### src/rtl/mux_scan_ctrl.sv
// mux_scan_ctrl
//   Latches a 4-bit word and steps a 2-bit select through positions 0..3 so
//   that an external 4:1 mux presents each bit of the word in turn. Each
//   position is held for DWELL cycles. A one-cycle done pulse follows the
//   last position, then the block returns to idle and accepts the next word.
//   A zero word skips the scan and goes straight to the done pulse.
//
// Parameters
//   DWELL        cycles each select position is held (1..16)
// Ports
//   clk          rising-edge clock
//   rst_n        synchronous active-low reset
//   in_valid     upstream offers a word
//   in_data      word to scan out
//   in_ready     high in idle; a word is accepted when in_valid is also high
//   d            latched word, held until the next accept
//   s            mux select
//   scan_active  high while s is stepping through positions
//   scan_done    one-cycle pulse after the last position
module mux_scan_ctrl #(
  parameter int DWELL = 1
) (
  input  logic       clk,
  input  logic       rst_n,
  input  logic       in_valid,
  input  logic [3:0] in_data,
  output logic       in_ready,
  output logic [3:0] d,
  output logic [1:0] s,
  output logic       scan_active,
  output logic       scan_done
);

  typedef enum logic [1:0] {
    IDLE = 2'd0,
    SCAN = 2'd1,
    DONE = 2'd2
  } state_t;

  // Five bits hold DWELL-1 for every legal DWELL up to 16.
  localparam logic [4:0] CNT_LAST = 5'(DWELL - 1);

  state_t     state_q;
  logic [3:0] d_q;
  logic [1:0] s_q;
  logic [4:0] cnt_q;

  always_ff @(posedge clk) begin
    if (!rst_n) begin
      state_q <= IDLE;
      d_q     <= 4'd0;
      s_q     <= 2'd0;
      cnt_q   <= 5'd0;
    end else begin
      case (state_q)
        IDLE: begin
          if (in_valid) begin
            d_q     <= in_data;
            s_q     <= 2'd0;
            cnt_q   <= 5'd0;
            // Nothing to scan for a zero word: signal completion directly.
            state_q <= (in_data == 4'd0) ? DONE : SCAN;
          end
        end
        SCAN: begin
          if (cnt_q == CNT_LAST) begin
            cnt_q <= 5'd0;
            // s stays at 3 through the done cycle; it never wraps in SCAN.
            if (s_q == 2'd3) begin
              state_q <= DONE;
            end else begin
              s_q <= s_q + 2'd1;
            end
          end else begin
            cnt_q <= cnt_q + 5'd1;
          end
        end
        DONE: begin
          state_q <= IDLE;
          s_q     <= 2'd0;
        end
        default: begin
          state_q <= IDLE;
          s_q     <= 2'd0;
          cnt_q   <= 5'd0;
        end
      endcase
    end
  end

  assign in_ready    = (state_q == IDLE);
  assign scan_active = (state_q == SCAN);
  assign scan_done   = (state_q == DONE);
  assign d           = d_q;
  assign s           = s_q;

endmodule
### config.mk
export PLATFORM = ihp-sg13g2
export DESIGN_NAME = mux_scan_ctrl
export DESIGN_NICKNAME = d
export VERILOG_FILES = /design/src/rtl/mux_scan_ctrl.sv
export SDC_FILE = /design/constraint.sdc
export NUM_CORES = 1
export LEC_CHECK = 0
export ABC_AREA = 1
export BUFFER_PORTS_ARGS = -buffer_cell sg13g2_buf_2
export CORE_AREA = 20 20 83 86
export CTS_BUF_LIST = sg13g2_buf_8 sg13g2_buf_16
export DETAILED_ROUTE_END_ITERATION = 16
export DIE_AREA = 0 0 103 106
export GPL_TIMING_DRIVEN = 0
export MAX_ROUTING_LAYER = Metal4
export PLACE_DENSITY_LB_ADDON = 0.12
export SLEW_MARGIN = 20
export SYNTH_ARGS = -nofsm -noshare
export SYNTH_HDL_FRONTEND = slang
export SYNTH_SLANG_ARGS = --single-unit
### constraint.sdc
create_clock -name clk -period 0.8 [get_ports clk]
set_input_delay 0.16 -clock clk [delete_from_list [all_inputs] [get_ports clk]]
set_output_delay 0.16 -clock clk [all_outputs]
set_load 0.01 [all_outputs]
Word-level counts from Yosys, hierarchy flattened
Cells that the tools add are included.
{"block": "word_totals", "reg_bits": 13, "input_bits": 7, "output_inout_bits": 9, "elab_cells": 33}
{"block": "op_classes", "addsub": 2, "n_eq_ne": 7, "muxes": 12, "n_bitwise": 1, "reduce_logical": 7}
{"op": "case mux 5 bit (3 select lines)", "count": 1}
{"op": "two-way mux 2 bit", "count": 7}
{"op": "two-way mux 5 bit", "count": 2}
{"op": "case mux 2 bit (2 select lines)", "count": 2}
{"op": "AND reduction 3 bit", "count": 2}
{"op": "adder 5 x 1 -> 5 bit (second input constant)", "count": 1}
{"op": "zero test 5 bit", "count": 1}
{"op": "== test 2 bit (second input constant)", "count": 2}
{"op": "zero test 4 bit", "count": 1}
{"op": "!= test 2 x 1 -> 1 bit (second input constant)", "count": 2}
{"op": "!= test 2 bit (second input constant)", "count": 2}
{"op": "AND reduction 2 bit", "count": 2}
{"op": "adder 2 x 1 -> 2 bit (second input constant)", "count": 1}
{"op": "== test 2 x 1 -> 1 bit (second input constant)", "count": 1}
{"op": "zero test 2 bit", "count": 1}
{"op": "NOT 1 bit", "count": 1}

Longest topological paths before layout
{"block": "depth", "ltp_word": 4, "ltp_mapped": 8, "mapped_depth_nobuf": 8}

Least setup slack after synthesis
No wires, ideal clock.
{"block": "synth_path", "kind": "register to register", "startpoint": "register state_q[0]", "endpoint": "register cnt_q[0]", "setup_time_ns": 0.129, "t_arrival_ns": 0.607, "required_time_ns": 0.671, "slack_ns": 0.064, "stages_incl_launch_ff": 6, "n_path_buf": 0, "period_less_slack_ns": 0.736, "path_cell_list": "dfrbpq_1 nor2_2 a21oi_2 inv_4 nor2b_2 nor3_1"}
{"block": "synth_between", "elab_chain_cells": 3, "elab_cells_between_ends": 7, "classes_between": "3 x eq/ne; 1 x mux; 1 x bitwise; 2 x reduce/logical"}
{"item": "start, declared", "line": "43", "text": "state_t state_q;"}
{"item": "start signal, assigned", "line": "62", "text": "state_q <= (in_data == 4'd0) ? DONE : SCAN;"}
{"item": "zero test 2 bit (*)"}
{"item": "net in_ready", "line": "27", "text": "output logic in_ready,"}
{"item": "!= test 2 bit (no line)"}
{"item": "AND reduction 2 bit (no line)"}
{"item": "end signal, assigned", "line": "75", "text": "cnt_q <= cnt_q + 5'd1;"}
{"item": "end, declared", "line": "46", "text": "logic [4:0] cnt_q;"}
The timed path passes the listed nets; every way through them passes the cells marked *.
A chain may end at the register's enable or synchronous reset.

Worst setup path in the final report
{"block": "layout_path", "startpoint": "register cnt_q[0]", "endpoint": "register state_q[0]"}
{"block": "layout_between", "elab_chain_cells": 3}
{"item": "zero test 5 bit", "line": "66", "text": "if (cnt_q == CNT_LAST) begin"}
{"item": "!= test 2 x 1 -> 1 bit (no line)"}
{"item": "AND reduction 3 bit (no line)"}
No other way between the ends.

==> flow_metrics.env <==
export IMPL_synth_compound_area_share_pct=16.7
export IMPL_antenna_found_initial=0
export IMPL_powerDensity_nw_per_um2=967
export IMPL_dr_pass1_iters=4
export IMPL_layout_setup_ws_ps=-10.2
export IMPL_first_iter_violations=35
export IMPL_grt_pass1_wl_um=3500
export IMPL_placed_area_um2=1500
export IMPL_finClkSkew_ps=0.662
export IMPL_muxShareOfSynthArea_pct=0
export IMPL_rows=16
export IMPL_clock_sinks=13
export IMPL_n_antenna_cell=0
export IMPL_violations="negative setup slack"
export IMPL_wl_um=2300
export IMPL_clock_root_buffer="buf_8"
export IMPL_setup_tns_ps=-13.6
export IMPL_cts_clk_slew_worst_paths_ps=30
export IMPL_cts_buffers=3
export IMPL_die_height_um=106
export IMPL_ys_warnings_count=1
export IMPL_dp_hpwl_um=1710
export IMPL_p_total_mw=1.63
export IMPL_final_area_um2=1680
export IMPL_synthTopCellsByCount="13 x dfrbpq_1, 13 x inv_1, 11 x a21oi_1, 8 x o21ai_1"
export IMPL_vias=618
export IMPL_leakage_nw=138
export IMPL_antenna_left=0
export IMPL_drv_cap=0
export IMPL_well_tap_count=0
export IMPL_yosysTopAreaCell="dfrbpq_1"
export IMPL_synth_cell_types=17
export IMPL_ctsLongestPathBuffers=2
export IMPL_synth_comb_area_leader="simple AND/OR/NAND/NOR gates"
export IMPL_hold_violations=0
export IMPL_overflow=0
export IMPL_place_worst_setup_slack_ps=-12.5
export IMPL_crit_type="flop to flop"
export IMPL_worst_path_max_fanout=4
export IMPL_area_growth_pct=32.4
export IMPL_synth_area_leaders="dfrbpq_1 50%, a21oi_1 7.8%, o21ai_1 5.7%"
export IMPL_grtUsagemetal3_pct=4.34
export IMPL_cp_required_ps=810
export IMPL_metal2_length_um=1430
export IMPL_use_metal2_pct=7.68
export IMPL_post_drt_via_cell_ratio=4.83
export IMPL_rsz0062_at_grt="yes"
export IMPL_top_usage_layer="Metal2"
export IMPL_die_w_um=103
export IMPL_relSlewSlack_pct=94.4
export IMPL_outcome="finished, violations left"
export IMPL_fmax_mhz=1230
export IMPL_seq_area_frac_synth_pct=50.1
export IMPL_syn_area_per_cell_um2=14.8
export IMPL_wl_per_cell_um=18.0
export IMPL_initial_utilization_pct=33.7
export IMPL_min_period_over_period_pct=101
export IMPL_drc=0
export IMPL_vdd_drop_max_v=0.00584
export IMPL_drv_slew=0
export IMPL_end_kind="flop"
export IMPL_ys_flop_type="dfrbpq_1"
export IMPL_tightest_slew_ps=141
export IMPL_dr_wl_metal4_um=13
export IMPL_drv_fanout=0
export IMPL_wl_metal3_um=855
export IMPL_worstSkewPairLatency_ps=130
export IMPL_synth_seq_cells=13
export IMPL_use_metal4_pct=0
export IMPL_grt_util_all_layers_pct=4.05
export IMPL_synth_simple_gate_area_share_pct=25.4
export IMPL_io_pins=16
export IMPL_fin_crit_ps=810
export IMPL_fin_cells=128
export IMPL_grt_pass1_vias=645
export IMPL_cts_tree="done"
export IMPL_portBuffers=15
export IMPL_synthCells=86
export IMPL_grt_max_degree=9
export IMPL_min_path_type="input pin to flop"
export IMPL_synth_xor_area_share_pct=0
export IMPL_cp_arrival_ps=830
export IMPL_cp_start_kind="flop"
export IMPL_cts_max_level=1
export IMPL_die_area_um2=10900
export IMPL_setup_viol_count_final=2
export IMPL_netlist_area_um2=1270
export IMPL_yosysTopAreaCellShare_pct=50.1
export IMPL_nets=136
export IMPL_routabilityCongestion=0.581
export IMPL_layout_drive_gt1_share_pct=34.4
export IMPL_dp_cells=113
export IMPL_core_um2=3770
-- worst paths after layout --
check               end  slack [ps]  startpoint  cells after the start
max          state_q[0]         -10    cnt_q[0]                      6
min                d[3]         240  in_data[3]                      3
max reg2reg  state_q[0]         -10    cnt_q[0]                      6
min reg2reg    cnt_q[4]         270    cnt_q[4]                      1
-- final cells by class --
class / count / area, µm²
fill: 239 / 2090
sequential: 13 / 646
multi-input combinational: 57 / 557
timing repair buffer: 26 / 216
inverter: 15 / 94.3
tie: 13 / 94.3
clock buffer: 3 / 70.8
clock inverter: 1 / 5.44
-- state kept, by name, indices dropped and copies added (netlist names) --
register,cells
state_q,2
s,2
d,4
cnt_q,5
-- layer usage --
metal	vias up	share of wire, %
Metal5	-	0
Metal4	0	0.56
Metal3	4	37
Metal1	361	-
Metal2	253	62
-- worst max-delay path: stages, from the launching register on --
cell,delay (ps)
dfrbpq_2,190
nor2_2,70
nand3_1,140
nand2_2,70
nand3_1,100
nor2b_1,70
nor2_1,40
-- power by group --
part,internal (mW),switching [mW]
registers,0.933,0.0166
clock network,0.281,0.163
logic,0.0970,0.138
-- cell families (layout without fill, tap and decap cells) --
logic type	Yosys count	after routing
flops	13	13
compound gates	22	22
buf+inv	15	45
other cells	1	13
simple gates	35	35
-- cell usage in the layout (no fill, tap or decap) --
cell type	instances
a21oi_1	9
inv_1	13
dfrbpq_1	8
nor2b_2	2
a22oi_1	1
nor2_1	6
nor3_1	2
dfrbpq_2	5
tiehi	13
nor3_2	2
nand2_1	7
buf_8	3
a21oi_2	4
nor2b_1	2
inv_2	1
buf_1	11
o21ai_1	8
nand2_2	6
inv_4	2
nor2_2	4
nand3_1	4
buf_2	15
-- timing repair --
item	4_1_cts	5_1_grt
hold buffers	0	0
setup buffers	3	9
gates resized for setup	2	8
pin swaps	2	5
setup endpoints to repair	5	14
endpoints found under the hold margin	0	0
-- per-stage QoR --
| stage | util, % | hold slack, ps |
|---|---|---|
| floorplan | - | 246 |
| global placement | 39.6 | 268 |
| detailed placement | 39.6 | 263 |
| CTS | 42.3 | 239 |
| global route | 44.6 | 249 |
| finish | 44.6 | 240 |
Note: power is estimated with default switching activity, not from simulation.
